`src/rtl/instruction_fetch_pkg.sv`:
```
// Shared constants and types for the instruction fetch stage.
package instruction_fetch_pkg;

    localparam int unsigned PMEM_WORDS_DEFAULT = 64;
    localparam logic [31:0] RESET_PC_DEFAULT   = 32'h0000_0000;
    localparam int unsigned FIFO_DEPTH_DEFAULT = 2;
    localparam logic [31:0] NOP_INSTR          = 32'h0000_0013;

    typedef struct packed {
        logic [31:0] pc;
        logic [31:0] instr;
    } fetch_entry_t;

    function automatic logic [31:0] word_align(input logic [31:0] pc);
        return {pc[31:2], 2'b00};
    endfunction

endpackage

```
`src/rtl/instruction_fetch_if.sv`:
```
// Program-memory port, redirect input and fetched-instruction stream of the fetch stage.
interface instruction_fetch_if #(
    parameter int unsigned AW = 6
);
    logic          mem_req;
    logic [AW-1:0] mem_addr;
    logic [31:0]   mem_rdata;
    logic          redirect_valid;
    logic [31:0]   redirect_pc;
    logic          out_valid;
    logic          out_ready;
    logic [31:0]   out_instruction;
    logic [31:0]   out_pc;
    logic [31:0]   out_pc_plus4;

    modport master (
        output mem_req, mem_addr, out_valid, out_instruction, out_pc, out_pc_plus4,
        input  mem_rdata, redirect_valid, redirect_pc, out_ready
    );

    modport slave (
        input  mem_req, mem_addr, out_valid, out_instruction, out_pc, out_pc_plus4,
        output mem_rdata, redirect_valid, redirect_pc, out_ready
    );
endinterface

```
`src/rtl/instruction_fetch_fifo.sv`:
```
// Synchronous fetch buffer with flush; a pop frees its slot for a same-cycle push when full.
module fetch_fifo #(
    parameter int unsigned WIDTH = 64,
    parameter int unsigned DEPTH = 2,
    localparam int unsigned PW   = $clog2(DEPTH),
    localparam int unsigned CW   = PW + 1
) (
    input  logic             clk,
    input  logic             reset,
    input  logic             flush,
    input  logic             push,
    input  logic [WIDTH-1:0] push_data,
    input  logic             pop,
    output logic [CW-1:0]    count,
    output logic             head_valid,
    output logic [WIDTH-1:0] head_data
);

    logic [WIDTH-1:0] mem_q [DEPTH];
    logic [WIDTH-1:0] mem_d [DEPTH];
    logic [PW-1:0]    wr_ptr_q, wr_ptr_d;
    logic [PW-1:0]    rd_ptr_q, rd_ptr_d;
    logic [CW-1:0]    count_q, count_d;
    logic             do_push, do_pop;

    always_comb begin
        do_pop   = pop && (count_q != '0);
        do_push  = push && ((count_q != CW'(DEPTH)) || do_pop);
        mem_d    = mem_q;
        wr_ptr_d = wr_ptr_q;
        rd_ptr_d = rd_ptr_q;
        if (do_push) begin
            mem_d[wr_ptr_q] = push_data;
            wr_ptr_d        = wr_ptr_q + 1'b1;
        end
        if (do_pop) begin
            rd_ptr_d = rd_ptr_q + 1'b1;
        end
        count_d = count_q + CW'(do_push) - CW'(do_pop);
        // Flush drops everything, including a push arriving in the same cycle.
        if (flush) begin
            wr_ptr_d = '0;
            rd_ptr_d = '0;
            count_d  = '0;
        end
    end

    always_ff @(posedge clk) begin
        mem_q <= mem_d;
        if (reset) begin
            wr_ptr_q <= '0;
            rd_ptr_q <= '0;
            count_q  <= '0;
        end else begin
            wr_ptr_q <= wr_ptr_d;
            rd_ptr_q <= rd_ptr_d;
            count_q  <= count_d;
        end
    end

    assign count      = count_q;
    assign head_valid = (count_q != '0);
    assign head_data  = head_valid ? mem_q[rd_ptr_q] : '0;

endmodule

```
`src/rtl/instruction_fetch.sv`:
```
// Fetch stage: owns the fetch PC, issues 1-cycle-latency memory reads and buffers results.
module instruction_fetch
    import instruction_fetch_pkg::*;
#(
    parameter int unsigned PROGRAM_MEMORY_SIZE_WORDS = PMEM_WORDS_DEFAULT,
    parameter logic [31:0] RESET_PC                  = RESET_PC_DEFAULT,
    parameter int unsigned FIFO_DEPTH                = FIFO_DEPTH_DEFAULT
) (
    input  logic                clk,
    input  logic                reset,
    instruction_fetch_if.master bus
);

    localparam int unsigned AW = $clog2(PROGRAM_MEMORY_SIZE_WORDS);
    localparam int unsigned CW = $clog2(FIFO_DEPTH) + 1;

    logic [31:0]  fetch_pc_q, fetch_pc_d;
    logic [31:0]  tag_pc_q, tag_pc_d;
    logic         inflight_q, inflight_d;
    logic         tag_epoch_q, tag_epoch_d;
    logic         epoch_q, epoch_d;

    logic [CW-1:0] occ;
    logic [CW:0]   credit_used;
    logic          head_valid, pop, issue, push;
    fetch_entry_t  head, push_entry;

    always_comb begin
        pop = head_valid && bus.out_ready;
        // Slots already claimed after this cycle's pop; a new read needs one spare.
        credit_used = {1'b0, occ} + (CW+1)'(inflight_q) - (CW+1)'(pop);
        issue       = !reset && !bus.redirect_valid && (credit_used < (CW+1)'(FIFO_DEPTH));
        push        = inflight_q && (tag_epoch_q == epoch_q) && !bus.redirect_valid;
        push_entry  = '{pc: tag_pc_q, instr: bus.mem_rdata};

        fetch_pc_d = fetch_pc_q;
        if (bus.redirect_valid) begin
            fetch_pc_d = word_align(bus.redirect_pc);
        end else if (issue) begin
            fetch_pc_d = fetch_pc_q + 32'd4;
        end
        inflight_d  = issue;
        tag_pc_d    = issue ? fetch_pc_q : tag_pc_q;
        tag_epoch_d = issue ? epoch_q : tag_epoch_q;
        epoch_d     = epoch_q ^ bus.redirect_valid;
    end

    always_ff @(posedge clk) begin
        if (reset) begin
            fetch_pc_q  <= RESET_PC;
            tag_pc_q    <= '0;
            inflight_q  <= 1'b0;
            tag_epoch_q <= 1'b0;
            epoch_q     <= 1'b0;
        end else begin
            fetch_pc_q  <= fetch_pc_d;
            tag_pc_q    <= tag_pc_d;
            inflight_q  <= inflight_d;
            tag_epoch_q <= tag_epoch_d;
            epoch_q     <= epoch_d;
        end
    end

    fetch_fifo #(
        .WIDTH ($bits(fetch_entry_t)),
        .DEPTH (FIFO_DEPTH)
    ) u_fifo (
        .clk        (clk),
        .reset      (reset),
        .flush      (bus.redirect_valid),
        .push       (push),
        .push_data  (push_entry),
        .pop        (pop),
        .count      (occ),
        .head_valid (head_valid),
        .head_data  (head)
    );

    assign bus.mem_req         = issue;
    assign bus.mem_addr        = fetch_pc_q[AW+1:2];
    assign bus.out_valid       = head_valid;
    assign bus.out_instruction = head.instr;
    assign bus.out_pc          = head.pc;
    assign bus.out_pc_plus4    = head_valid ? head.pc + 32'd4 : '0;

endmodule

```
`src/flat_wrapper.sv`:
```
// flat-port wrapper written by rule: the top's interface ports become plain ports
module instruction_fetch_flat import instruction_fetch_pkg::*;
#(
    parameter int unsigned PROGRAM_MEMORY_SIZE_WORDS = PMEM_WORDS_DEFAULT,
    parameter logic [31:0] RESET_PC                  = RESET_PC_DEFAULT,
    parameter int unsigned FIFO_DEPTH                = FIFO_DEPTH_DEFAULT
)
  (clk, reset, bus_mem_req, bus_mem_addr, bus_out_valid, bus_out_instruction, bus_out_pc, bus_out_pc_plus4, bus_mem_rdata, bus_redirect_valid, bus_redirect_pc, bus_out_ready);
  instruction_fetch_if #(.AW(6)) bus_i ();
  input  logic clk;
  input  logic reset;
  output wire logic [$bits(bus_i.mem_req)-1:0] bus_mem_req;
  output wire logic [$bits(bus_i.mem_addr)-1:0] bus_mem_addr;
  output wire logic [$bits(bus_i.out_valid)-1:0] bus_out_valid;
  output wire logic [$bits(bus_i.out_instruction)-1:0] bus_out_instruction;
  output wire logic [$bits(bus_i.out_pc)-1:0] bus_out_pc;
  output wire logic [$bits(bus_i.out_pc_plus4)-1:0] bus_out_pc_plus4;
  input wire logic [$bits(bus_i.mem_rdata)-1:0] bus_mem_rdata;
  input wire logic [$bits(bus_i.redirect_valid)-1:0] bus_redirect_valid;
  input wire logic [$bits(bus_i.redirect_pc)-1:0] bus_redirect_pc;
  input wire logic [$bits(bus_i.out_ready)-1:0] bus_out_ready;
  assign bus_mem_req = bus_i.mem_req;
  assign bus_mem_addr = bus_i.mem_addr;
  assign bus_out_valid = bus_i.out_valid;
  assign bus_out_instruction = bus_i.out_instruction;
  assign bus_out_pc = bus_i.out_pc;
  assign bus_out_pc_plus4 = bus_i.out_pc_plus4;
  assign bus_i.mem_rdata = bus_mem_rdata;
  assign bus_i.redirect_valid = bus_redirect_valid;
  assign bus_i.redirect_pc = bus_redirect_pc;
  assign bus_i.out_ready = bus_out_ready;
  instruction_fetch #(.PROGRAM_MEMORY_SIZE_WORDS(PROGRAM_MEMORY_SIZE_WORDS), .RESET_PC(RESET_PC), .FIFO_DEPTH(FIFO_DEPTH)) u_core (.clk(clk), .reset(reset), .bus(bus_i));
endmodule
```
`config.mk`:
```
export PLATFORM = asap7
export DESIGN_NAME = instruction_fetch_flat
export DESIGN_NICKNAME = d
export VERILOG_FILES = /design/src/rtl/instruction_fetch_pkg.sv /design/src/rtl/instruction_fetch_if.sv /design/src/rtl/instruction_fetch_fifo.sv /design/src/rtl/instruction_fetch.sv /design/src/flat_wrapper.sv
export SDC_FILE = /design/constraint.sdc
export NUM_CORES = 1
export LEC_CHECK = 0
export ABC_AREA = 0
export BUFFER_PORTS_ARGS = -buffer_cell BUFx2_ASAP7_75t_R
export CORE_MARGIN = 2
export CORE_UTILIZATION = 41
export CORNER = BC
export DETAILED_ROUTE_END_ITERATION = 10
export GPL_TIMING_DRIVEN = 0
export PLACE_DENSITY = 0.72
export SETUP_SLACK_MARGIN = 10.0
export SLEW_MARGIN = 20
export SYNTH_ARGS = -nofsm -noshare
export SYNTH_HDL_FRONTEND = slang
export SYNTH_SLANG_ARGS = --single-unit
```
`constraint.sdc`:
```
# times in ps, capacitances in fF
create_clock -name clk -period 220 [get_ports clk]
set_clock_uncertainty 5 [all_clocks]
set_input_delay 11 -clock clk [delete_from_list [all_inputs] [get_ports clk]]
set_output_delay 11 -clock clk [all_outputs]
set_load 10 [all_outputs]
```
==> results by group, run 1 <==
Floorplanning
  – Die ar.: 512 µm²
  – Die Ht: 22.6 µm
  – Core Box Area: 341 µm²
  – DIE WIDTH: 22.6 µm
  – Initial Utilization: 41.7%
  – I/O pins: 172
  – Row Count: 68

Worst setup path
  – R2R Path End: u_core.fetch_pc_q[16]$_SDFFE_PP0P_
  – CP top delay family: simple AND/OR/NAND/NOR gates
  – Crit-path cells: BUFx6f > BUFx12f > NAND2x2 > OA211x2 > BUFx6f > AND4x1 > AND4x2 > BUFx6f > AND5x2 > XOR2x2 > BUFx6f
  – Crit path buf inv count: 5
  – Worst Reg-to-Reg Cells: 12
  – CP max stage delay: 41 ps
  – Reg2Reg Launch Point: u_core.u_fifo.count[0]$_SDFF_PP0_
  – Crit. End Element: output port
  – Setup Crit Path Kind: reg -> out
  – CP Launch Type: flop
  – Crit Path Max Fanout: 5
  – CP Data Arrival Time: 324 ps
  – FF-to-FF setup slack: -17 ps
  – Worst EP required: 204 ps
  – Worst path slowest cell: DFFHQNx1
  – CP dominant cell by count: BUFx6f

Run status
  – Failing checks: negative setup slack
  – Outcome: finished, violations left

Drt
  – Starting DRT DRC Count: 203
  – Drt first pass iters: 4
  – DR vias: 12109
  – WL per Instance: 2.21 µm
  – Vias per inst: 6.82
  – Final ANT Viol Nets: 0
  – Total Wirelength: 3.92 mm
  – DRC Markers: 0

Timing
  – Min Tclk post-route: 340 ps
  – Worst Tran Pin Value: 51.2 ps
  – Setup WS post-layout: -120 ps
  – Fmax: 2940 MHz
  – Final hold slack: 1.56 ps
  – Slew Limit Headroom: 84.0%
  – Final Hold Fails: 0
  – RSZ-0062 raised after global routing: yes
  – Final Cycle Share: 155%
  – Max Slew Vio Count: 0
  – Endpoints failing setup: 240

Final layout
  – Commonest non-fill, non-tap cell in the layout: BUFx2
  – ANT cells: 0
  – Syn-to-layout area delta: 47.9%
  – Layout Nets: 1696
  – Most frequent cells in the layout: BUFx2 (335), DFFHQNx1 (190), BUFx6f (144)
  – Share of layout cells above drive strength 1: 57.0%
  – Final core occ: 61.7%

Power
  – P_int: 2.83 mW
  – Pwr per Cell Area: 18400 nW/µm²
  – Peak supply drop: 7.69 mV
  – Clock power frac: 31.5%
  – Sequential Power Share: 47.0%
  – Power share of the combinational group: 21.5%
  – Leak pwr: 172 nW
  – Sw Ratio: 27.0%
  – Switch Pwr: 1.05 mW
  – Total power: 3.87 mW

Synth
  – Area contributors post-synth: DFFHQNx1 (39%), NAND2x1 (8.3%), OA211x2 (7.5%)
  – Share of the synthesized area in the top cell type: 39.1%
  – Synthesized area: 142 µm²
  – Yosys top cell by area: DFFHQNx1
  – Distinct cells, synth: 36
  – Avg Cell Area, Syn: 0.124 µm²
  – Syn Inst Count: 1143
  – Register area share after synthesis: 39.1%
  – Synth warn: 1
  – Synthesis-stage register bit count: 191

Clock network
  – Worst skew pair latency: 64 ps
  – CTS Buffer Depth: 2
  – CTS buffer count: 17
  – CTS root buffer: BUFx4
  – CTS tree: built
  – Clock transition at path regs: 13 ps
  – CTS H-tree depth: 4
  – Clock sink count: 191

Global route
  – M2 usage: 20.4%
  – Largest net degree at the start of global routing: 17
  – First-pass GRT wire length: 5.89 mm
  – Vias in the first global route: 11049
  – M4 GRT Util: 2.24%
  – GRT Util Overall: 8.89%
  – Top Usage Layer GRT: M2
  – GR Util M3: 18.3%
  – GRT overflow: 0

Min path
  – Hold Path Stages: 4
  – Hold Crit Class: in -> reg
  – Hold Path End: u_core.u_fifo.wr_ptr_q$_SDFFE_PP0P_
  – Hold_sp: bus_redirect_valid

Placed design
  – Post-DP HPWL: 2.59 mm
  – Gpl congestion: 0.564
  – IO Port Bufs: 164

Job
  – MaxCap Viol Count: 0
-- repair_timing --
action,CTS,global route
setup buffers,54,18
hold endpoints to repair,104,0
resized for setup,467,93
gates cloned,7,0
pin swaps,66,39
setup endpoints to repair,232,259
hold buffers,227,0
-- power groups by stage --
stage          clock, mW  sequential [mW]  combinational (mW)
6_report            1.22             1.82               0.831
5_1_grt             1.27             1.83               0.869
4_1_cts             1.23             1.82               0.801
3_5_place_dp           0             1.86               0.653
3_3_place_gp           0             1.85               0.646
2_1_floorplan          0             1.84               0.564
-- layout make-up --
| type | instances | area (µm²) |
|---|---|---|
| Fill cell | 1497 | 131 |
| Multi-Input combinational cell | 716 | 74.3 |
| Clock buffer | 24 | 5.34 |
| Tie cell | 4 | 0.175 |
| Tap cell | 136 | 3.97 |
| Buffer | 121 | 17.0 |
| Inverter | 111 | 4.91 |
| Timing Repair Buffer | 466 | 47.9 |
| Clock inverter | 7 | 1.08 |
| Sequential cell | 191 | 55.7 |
-- through the flow --
step / setup TNS [ps] / setup WS, ps / cells / area (µm²)
global route: -7723 / -130 / 1776 / 210
CTS: -5392 / -120 / 1763 / 204
detailed placement: -2431 / -70.8 / 1446 / 161
finish: -6035 / -120 / 1776 / 210
floorplan: -787 / -50.3 / 1146 / 145
global placement: -2298 / -70.7 / 1446 / 161
-- worst register-to-register path, stage delays in order (launching register included) --
cell and delay [ps]:
DFFHQNx1 38, BUFx6f 16, BUFx6f 12, BUFx6f 12, OA21x2 17, AO21x2 22
NAND2x2 14, INVx2 10, BUFx6f 14, BUFx12f 14, AND3x1 20, OR3x1 23
AOI21x1 9
-- synthesized netlist by cell type --
master / count
AOI22x1: 1
BUFx2: 104
AO32x1: 13
AO221x1: 2
OA211x2: 92
OA21x2: 81
OR3x1: 24
INVx1: 111
OAI21x1: 6
NAND2x2: 1
BUFx6f: 5
XOR2x1: 3
AND4x1: 14
AOI211x1: 1
OA22x2: 3
OR2x2: 8
XOR2x2: 13
NOR3x1: 3
NAND3x1: 1
NAND2x1: 135
OAI22x1: 1
AO21x1: 86
BUFx3: 11
TIELOx1: 1
DFFHQNx1: 191
AOI21x1: 43
AND2x2: 71
AND5x1: 2
XNOR2x2: 8
AND5x2: 1
NOR2x1: 62
AND3x1: 19
OR4x1: 13
BUFx4f: 4
OR5x1: 3
AO22x1: 6
-- sequential cells by signal (all words and copies together) (netlist names) --
signal                  flops
u_core.u_fifo.wr_ptr_q      1
u_core.tag_pc_q            30
u_core.u_fifo.rd_ptr_q      1
u_core.u_fifo.mem_q       124
u_core.inflight_q           1
u_core.epoch_q              1
u_core.u_fifo.count         2
u_core.tag_epoch_q          1
u_core.fetch_pc_q          30
-- worst max path at each step --
| stage | startpoint | to | slack, ps | depth (start not counted) |
|---|---|---|---|---|
| final | u_core.u_fifo.rd_ptr_q$_SDFFE_PP0P_ | bus_out_pc_plus4[31] | -120 | 11 |
| after CTS | u_core.u_fifo.rd_ptr_q$_SDFFE_PP0P_ | bus_out_pc_plus4[31] | -120 | 11 |
| after floorplan | u_core.u_fifo.count[1]$_SDFF_PP0_ | bus_out_pc_plus4[31] | -50 | 10 |
| after global routing | u_core.u_fifo.rd_ptr_q$_SDFFE_PP0P_ | bus_out_pc_plus4[31] | -130 | 11 |
| after detailed placement | u_core.u_fifo.rd_ptr_q$_SDFFE_PP0P_ | bus_out_pc_plus4[23] | -71 | 9 |
| after global placement | u_core.u_fifo.rd_ptr_q$_SDFFE_PP0P_ | bus_out_pc_plus4[23] | -71 | 9 |
-- per-layer routing --
metal	up-vias	wire, µm
M1	4755	-
M2	6524	1550
M3	723	1940
M4	107	312
M5	0	122
M6	0	0
M7	-	0
-- logic make-up after synthesis --
kind of cell | count (synthesis) | share of synthesized area [%]
other | 1 | 0.0307
AND/OR/NAND/NOR | 357 | 22.7
AO/OA/AOI/OAI | 335 | 25.1
flip-flops | 191 | 39.1
XOR/XNOR | 24 | 2.74
buffers and inverters | 235 | 10.3
No activity file was read; power rests on OpenSTA's default activity.
==> run 2, diff against run 1 <==
--- a/config.mk
+++ b/config.mk
@@ -12,9 +12,11 @@
 export CORNER = BC
 export DETAILED_ROUTE_END_ITERATION = 10
 export GPL_TIMING_DRIVEN = 0
-export PLACE_DENSITY = 0.72
+export PLACE_DENSITY = 0.69
 export SETUP_SLACK_MARGIN = 10.0
 export SLEW_MARGIN = 20
 export SYNTH_ARGS = -nofsm -noshare
 export SYNTH_HDL_FRONTEND = slang
+export SYNTH_HIERARCHICAL = 1
+export SYNTH_MINIMUM_KEEP_SIZE = 0
 export SYNTH_SLANG_ARGS = --single-unit
==> constraint.sdc (replaced) <==
# times in ps, capacitances in fF
create_clock -name clk -period 350 [get_ports clk]
set_clock_uncertainty 5 [all_clocks]
set_input_delay 17.5 -clock clk [delete_from_list [all_inputs] [get_ports clk]]
set_output_delay 17.5 -clock clk [all_outputs]
set_load 10 [all_outputs]
==> run 2 against run 1 <==
Compared with the run above:
- the run still ends with negative setup slack unresolved
- synthesized area grew 2.6%
- clock power shrank 38%
- global-route usage shrank 0.21 points
- routed wire length shrank 1.5%
- critical endpoint is now bus_out_pc_plus4[30]
- largest power group unchanged
- highest routed layer unchanged
==> results by group, run 2 <==
Run status
  – Outcome: finished, violations left
  – Failing checks: negative setup slack

Worst setup path
  – Reg2Reg Launch Point: u_core/u_fifo/count[1]$_SDFF_PP0_
  – Setup crit start: u_core/u_fifo/count[1]$_SDFF_PP0_
  – Setup Crit Path Kind: reg -> out
  – Crit. End Element: output port
  – Crit Path Max Fanout: 7 (+2)
  – Worst EP required: 328 ps (+124 ps)
  – CP Data Arrival Time: 369 ps (+45 ps)
  – CP Launch Type: flop

Final layout
  – Most frequent cells in the layout: BUFx2 (438), DFFHQNx1 (195), INVx1 (127)
  – Filler instances: 1690 (+13%)
  – Syn-to-layout area delta: 32.9%
  – ANT cells: 0 (unchanged)
  – Area occupied by multi-input gates: 76.1 µm² (+2.5%)
  – Layout Cells excl Fill: 1738 (-2.1%)
  – Largest registers: u_core/u_fifo/mem_q: 128 flops, u_core/fetch_pc_q: 30 flops, u_core/tag_pc_q: 30 flops
  – Max FFs per register: 128 (+3.2%)
  – Layout Nets: 1655 (-2.4%)
  – Commonest non-fill, non-tap cell in the layout: BUFx2
  – Share of layout cells above drive strength 1: 53.7% (-3.3 points)
  – Storage cell area: 56.9 µm² (+2.1%)
  – Fin area: 194 µm² (-7.7%)
  – Biggest register: u_core/u_fifo/mem_q

Drt
  – DR vias: 12071 (-0.31%)
  – Final ANT Viol Nets: 0 (unchanged)
  – Vias per inst: 6.95 (+1.9%)
  – Starting DRT DRC Count: 280 (+38%)
  – DRC Markers: 0 (unchanged)
  – Drt first pass iters: 4 (unchanged)
  – Total Wirelength: 3.86 mm (-1.5%)
  – WL per Instance: 2.22 µm (+0.65%)

Synth
  – Synthesized area: 146 µm² (+2.6%)
  – Synth warn: 34 (+33)
  – Synth top cells by count: DFFHQNx1 (195), INVx1 (128), OA211x2 (99)
  – Synthesis-stage register bit count: 195 (+2.1%)
  – Area contributors post-synth: DFFHQNx1 (39%), OA211x2 (7.9%), OA21x2 (6.6%)
  – Largest family of logic cells by synthesized area: compound AO/OA/AOI/OAI gates
  – Avg Cell Area, Syn: 0.127 µm² (+2.4%)
  – Ys async rst share: 0% (unchanged)
  – Distinct cells, synth: 42 (+17%)
  – Share of the synthesized area in the top cell type: 38.9% (-0.21 points)
  – Area share of and/or/nand/nor cells after synthesis: 22.1% (-0.64 points)
  – Adder-cell share of the synthesized area: 0% (unchanged)
  – Ys flop type: DFFHQNx1
  – Cell with the most instances after synthesis: DFFHQNx1
  – Register area share after synthesis: 38.9% (-0.21 points)
  – Yosys top cell by area: DFFHQNx1
  – Compound-Gate Fraction of Synth Area: 24.8% (-0.36 points)
  – Xor and xnor fraction of the mapped netlist area: 4.07% (+1.3 points)
  – Syn Inst Count: 1146 (+0.26%)

Timing
  – Final Hold Fails: 0 (unchanged)
  – Setup WS post-layout: -41.8 ps (+78.6 ps)
  – Worst Tran Pin Value: 49.3 ps (-1.94 ps)
  – Min Tclk post-route: 392 ps
  – Endpoints failing setup: 21 (-91%)
  – RSZ-0062 raised after global routing: yes
  – Max Slew Vio Count: 0 (unchanged)
  – Final Cycle Share: 112%
  – Fmax: 2550 MHz
  – Slew Limit Headroom: 84.6% (+0.61 points)

Min path
  – Hold_sp: reset
  – Hold Crit Class: in -> reg

Placed design
  – Post-Place Cell Area: 163 µm² (+1.8%)
  – Gpl congestion: 0.563 (about the same)
  – Placed Cells: 1456 (+0.69%)
  – Post-DP HPWL: 2.71 mm (+4.7%)
  – IO Port Bufs: 169 (+3.0%)

Floorplanning
  – Die Ht: 22.9 µm (+1.1%)
  – Core Box Area: 350 µm² (+2.7%)
  – Die ar.: 523 µm² (+2.2%)
  – Row Count: 69 (+1.5%)
  – DIE WIDTH: 22.9 µm (+1.1%)
  – I/O pins: 172 (unchanged)
  – Initial Utilization: 41.7% (about the same)

Clock network
  – Clock sink count: 195 (+2.1%)
  – CTS buffer count: 17 (unchanged)
  – Clock transition at path regs: 14 ps (about the same)
  – CTS H-tree depth: 4 (unchanged)
  – CTS root buffer: BUFx4
  – CTS tree: built
  – CTS Buffer Depth: 2 (unchanged)
  – Worst skew pair latency: 65 ps (about the same)

Global route
  – First-pass GRT wire length: 5.95 mm (+1.1%)
  – Largest net degree at the start of global routing: 20 (+3)
  – GRT overflow: 0 (unchanged)
  – Vias in the first global route: 11091 (+0.38%)
  – GRT Util Overall: 8.68% (-0.21 points)

Power
  – Leak pwr: 133 nW (-23%)
  – Pwr per Cell Area: 12600 nW/µm² (-32%)
  – Sequential Power Share: 47.3% (+0.3 points)
  – Switch Pwr: 691 µW (-34%)
  – Total power: 2.44 mW (-37%)
  – Clock power frac: 31.0% (-0.5 points)
  – Power share of the combinational group: 21.8% (+0.3 points)
  – Peak supply drop: 5.81 mV (-24%)
  – P_int: 1.75 mW (-38%)
  – Sw Ratio: 28.3% (+1.3 points)

Job
  – MaxCap Viol Count: 0 (unchanged)
[run 2: changes by cell type in the layout (fill, tap and decap cells not counted), moves of 35 or more]
| cell | previous run | this run |
|---|---|---|
| BUFx6f | 144 | 27 |
| AOI21x1 | 43 | 3 |
| OR3x1 | 22 | 90 |
| BUFx2 | 335 | 438 |
| AND2x2 | 64 | 27 |
| BUFx12f | 56 | 21 |
[run 2: what timing repair did]
item,CTS,global route
setup buffers,16,3
endpoints found under the hold margin,98,0
gates resized for setup,109,6
endpoints found under the setup margin,24,24
pin swaps,24,6
hold buffers,231,0
[run 2: area by class of cell]
type                            count  area share, %
Buffer                             95           4.84
Clock buffer                       20           2.22
Clock inverter                     12           1.47
Inverter                          131           3.01
Multi-Input combinational cell    724           39.2
Sequential cell                   195           29.3
Tap cell                          138           2.07
Tie cell                            4         0.0901
Timing Repair Buffer              419           17.8
[run 2: logic make-up after synthesis]
kind of cell / after synthesis
AO/OA/AOI/OAI: 332
flip-flops: 195
XOR/XNOR: 37
AND/OR/NAND/NOR: 355
other: 1
buffers and inverters: 226
[run 2: final timing paths]
kind / slack, ps / endpoint / cells after the start
hold reg to reg: 40 / u_core/u_fifo/mem_q[103]$_DFFE_PP_ / 2
setup / recovery: -42 / bus_out_pc_plus4[30] / 12
setup reg to reg: 67 / u_core/fetch_pc_q[29]$_SDFFE_PP0P_ / 11
hold / removal: 5 / u_core/u_fifo/wr_ptr_q$_SDFFE_PP0P_ / 5
[run 2: metrics by stage]
step | worst slack, ps | TNS, ps | hold WS (ps) | utilization [%]
detailed placement | -21.2 | -94.9 | 28.6 | 46.7
global route | -53.3 | -824 | 2.82 | 55.4
global placement | -22.3 | -102 | 28.5 | 46.7
finish | -41.8 | -591 | 5.00 | 55.4
CTS | -44.6 | -581 | 0.725 | 55.3
floorplan | 6.56 | 0 | 14.8 | -
[run 2: critical path: stages (launching register included)]
cell      delay, ps
DFFHQNx1         38
BUFx6f           16
NAND2x2          12
BUFx6f           15
BUFx6f           13
OA211x2          23
AND5x2           31
AND5x2           34
AND5x2           32
AND5x1           30
XOR2x2           26
AND2x4           15
BUFx12f          14
[run 2: layer usage]
layer	global-route usage, %	share of wire, %	vias to the layer above	wire, µm
M7	0	0	-	0
M6	0	0	0	0
M5	1.63	2.2	0	84
M4	2.69	9.6	81	369
M3	17.1	47	713	1830
M2	20.6	41	6513	1580
M1	-	-	4764	-
[run 2: power groups by stage]
stage	Sequential (mW)	Combinational, mW	Clock (mW)
floorplan	1.17	0.372	0
global placement	1.18	0.426	0
detailed placement	1.18	0.430	0
CTS	1.15	0.526	0.760
global route	1.16	0.555	0.784
finish	1.15	0.531	0.756
==> run 3, diff against run 2 <==
--- a/config.mk
+++ b/config.mk
@@ -11,10 +11,10 @@
 export CORE_UTILIZATION = 41
 export CORNER = BC
 export DETAILED_ROUTE_END_ITERATION = 10
+export GPL_ROUTABILITY_DRIVEN = 0
 export GPL_TIMING_DRIVEN = 0
 export PLACE_DENSITY = 0.69
-export SETUP_SLACK_MARGIN = 10.0
-export SLEW_MARGIN = 20
+export SETUP_SLACK_MARGIN = 30.0
 export SYNTH_ARGS = -nofsm -noshare
 export SYNTH_HDL_FRONTEND = slang
 export SYNTH_HIERARCHICAL = 1
==> run 3 against run 2 <==
Compared with the run above:
- the run still ends with negative setup slack unresolved
- sequential power barely moved
- sequential share of layout area decreased by 0.30 points
- register-to-register slack worse by 3 ps
- die area is the same
- sequential cell count is the same
- first-iteration DRC count fell by 16%
- power down 1.7%
- global-route usage fell by 0.053 points
- critical endpoint unchanged
- largest cell class unchanged
==> results by group, run 3 (synthesis gave the netlist of run 2 again) <==
Clock network
  – CTS Buffer Depth: 2 (unchanged)
  – CTS buffer count: 17 (unchanged)
  – Clock sink count: 195 (unchanged)
  – CTS root buffer: BUFx4
  – CTS tree: built
  – CTS H-tree depth: 4 (unchanged)
  – Worst skew pair latency: 65 ps (about the same)
  – Clock transition at path regs: 15 ps (about the same)

Placed design
  – Post-DP HPWL: 2.71 mm (-0.10%)
  – IO Port Bufs: 169 (unchanged)

Final layout
  – Most frequent cells in the layout: BUFx2 (431), DFFHQNx1 (195), INVx1 (127)
  – ANT cells: 0 (unchanged)
  – Largest registers: u_core/u_fifo/mem_q: 128 flops, u_core/fetch_pc_q: 30 flops, u_core/tag_pc_q: 30 flops
  – Final core occ: 56.0% (+0.57 points)
  – Commonest non-fill, non-tap cell in the layout: BUFx2
  – Share of layout cells above drive strength 1: 54.2% (+0.54 points)
  – Syn-to-layout area delta: 34.3%
  – Layout Nets: 1665 (+0.60%)
  – Biggest register: u_core/u_fifo/mem_q
  – Max FFs per register: 128 (unchanged)

Drt
  – WL per Instance: 2.21 µm (-0.73%)
  – Total Wirelength: 3.86 mm (-0.16%)
  – DR vias: 12070 (-0.0083%)
  – DRC Markers: 0 (unchanged)
  – Final ANT Viol Nets: 0 (unchanged)
  – Starting DRT DRC Count: 234 (-16%)
  – Vias per inst: 6.91 (-0.58%)
  – Drt first pass iters: 4 (unchanged)

Timing
  – Worst Tran Pin Value: 47.3 ps (-2.05 ps)
  – Min Tclk post-route: 387 ps (-4.60 ps)
  – RSZ-0062 raised after global routing: yes
  – Final hold slack: 3.57 ps (-1.43 ps)
  – Slew Limit Headroom: 85.2% (+0.64 points)
  – Max Slew Vio Count: 0 (unchanged)
  – Endpoints failing setup: 21 (unchanged)
  – Fin Setup TNS: -588 ps (+2.37 ps)
  – Final Hold Fails: 0 (unchanged)
  – Final Cycle Share: 111% (-1.3 points)
  – Setup WS post-layout: -37.2 ps (+4.60 ps)
  – Fmax: 2580 MHz (+1.2%)

Worst setup path
  – Crit. End Element: output port
  – CP Launch Type: flop
  – Worst EP required: 328 ps (about the same)
  – Setup Crit Path Kind: reg -> out
  – Crit Path Max Fanout: 7 (unchanged)
  – CP Data Arrival Time: 365 ps (-5 ps)

Power
  – Peak supply drop: 4.31 mV (-26%)
  – Pwr per Cell Area: 12200 nW/µm² (-2.7%)
  – Total power: 2.40 mW (-1.7%)
  – Leak pwr: 136 nW (+2.6%)

Floorplanning
  – Core Box Area: 350 µm² (unchanged)
  – I/O pins: 172 (unchanged)
  – Row Count: 69 (unchanged)
  – Die Ht: 22.9 µm (unchanged)
  – Initial Utilization: 41.7% (unchanged)
  – DIE WIDTH: 22.9 µm (unchanged)
  – Die ar.: 523 µm² (unchanged)

Global route
  – GRT overflow: 0 (unchanged)
  – Vias in the first global route: 10908 (-1.6%)
  – Largest net degree at the start of global routing: 20 (unchanged)
  – First-pass GRT wire length: 5.90 mm (-0.72%)
  – GRT Util Overall: 8.62% (-0.053 points)

Run status
  – Outcome: finished, violations left
  – Failing checks: negative setup slack

Job
  – MaxCap Viol Count: 0 (unchanged)

Min path
  – Hold Crit Class: in -> reg
## run 3: timing repair
item                                    CTS  global route
hold endpoints to repair                 98             0
pin swaps                                20            22
resized for setup                       114            20
setup buffers                            20            10
hold buffers                            230             0
endpoints found under the setup margin   27            28
## run 3: cell type report
type,count,area [µm²]
clock inverter,13,2.57
tap,138,4.02
timing repair buffer,429,36.3
sequential,195,56.9
fill,1761,154
tie,4,0.175
inverter,131,5.85
clock buffer,19,3.83
multi-input combinational,724,77.0
buffer,95,9.45
## run 3: through the flow
| stage | setup slack, ps | instance area [µm²] | cells |
|---|---|---|---|
| floorplan | 6.60 | 148 | 1149 |
| global placement | -19.3 | 164 | 1456 |
| detailed placement | -19.5 | 164 | 1456 |
| CTS | -38.6 | 194 | 1738 |
| global route | -46.7 | 196 | 1748 |
| finish | -37.2 | 196 | 1748 |
## run 3: per-layer routing
layer  vias up  global-route usage [%]  share of wire, %  wire length, µm
M7           -                       0                 0                0
M6           0                       0                 0                0
M5           0                    1.54               1.9               72
M4          86                    2.18               8.1              313
M3         702                    17.7                49             1880
M2        6499                    20.2                41             1590
M1        4783                       -                 -                -
## run 3: path summary, 6_finish.rpt
kind / startpoint / to / slack [ps] / cells past startpoint
min: reset / u_core/u_fifo/rd_ptr_q$_SDFFE_PP0P_ / 4 / 5
min reg2reg: u_core/tag_pc_q[24]$_SDFFE_PP0P_ / u_core/u_fifo/mem_q[120]$_DFFE_PP_ / 41 / 2
max reg2reg: u_core/fetch_pc_q[3]$_SDFFE_PP0P_ / u_core/fetch_pc_q[30]$_SDFFE_PP0P_ / 64 / 9
max: u_core/u_fifo/count[0]$_SDFF_PP0_ / bus_out_pc_plus4[30] / -37 / 12
## run 3: where the power goes
group | switching, mW | leakage [nW] | internal [mW] | total [mW]
logic | 0.226 | 100 | 0.306 | 0.532
registers | 0.0923 | 31.0 | 1.06 | 1.15
clock network | 0.370 | 5.01 | 0.344 | 0.715
total | 0.688 | 136 | 1.71 | 2.40
## run 3: critical path, cell delays in order, from the launching register on
cell	delay, ps
DFFHQNx1	39
BUFx6f	16
NAND2x2	11
BUFx6f	15
BUFx6f	13
OA211x2	22
AND5x2	32
AND5x2	32
AND5x2	32
AND5x2	26
XOR2x2	25
AND2x4	15
BUFx12f	14
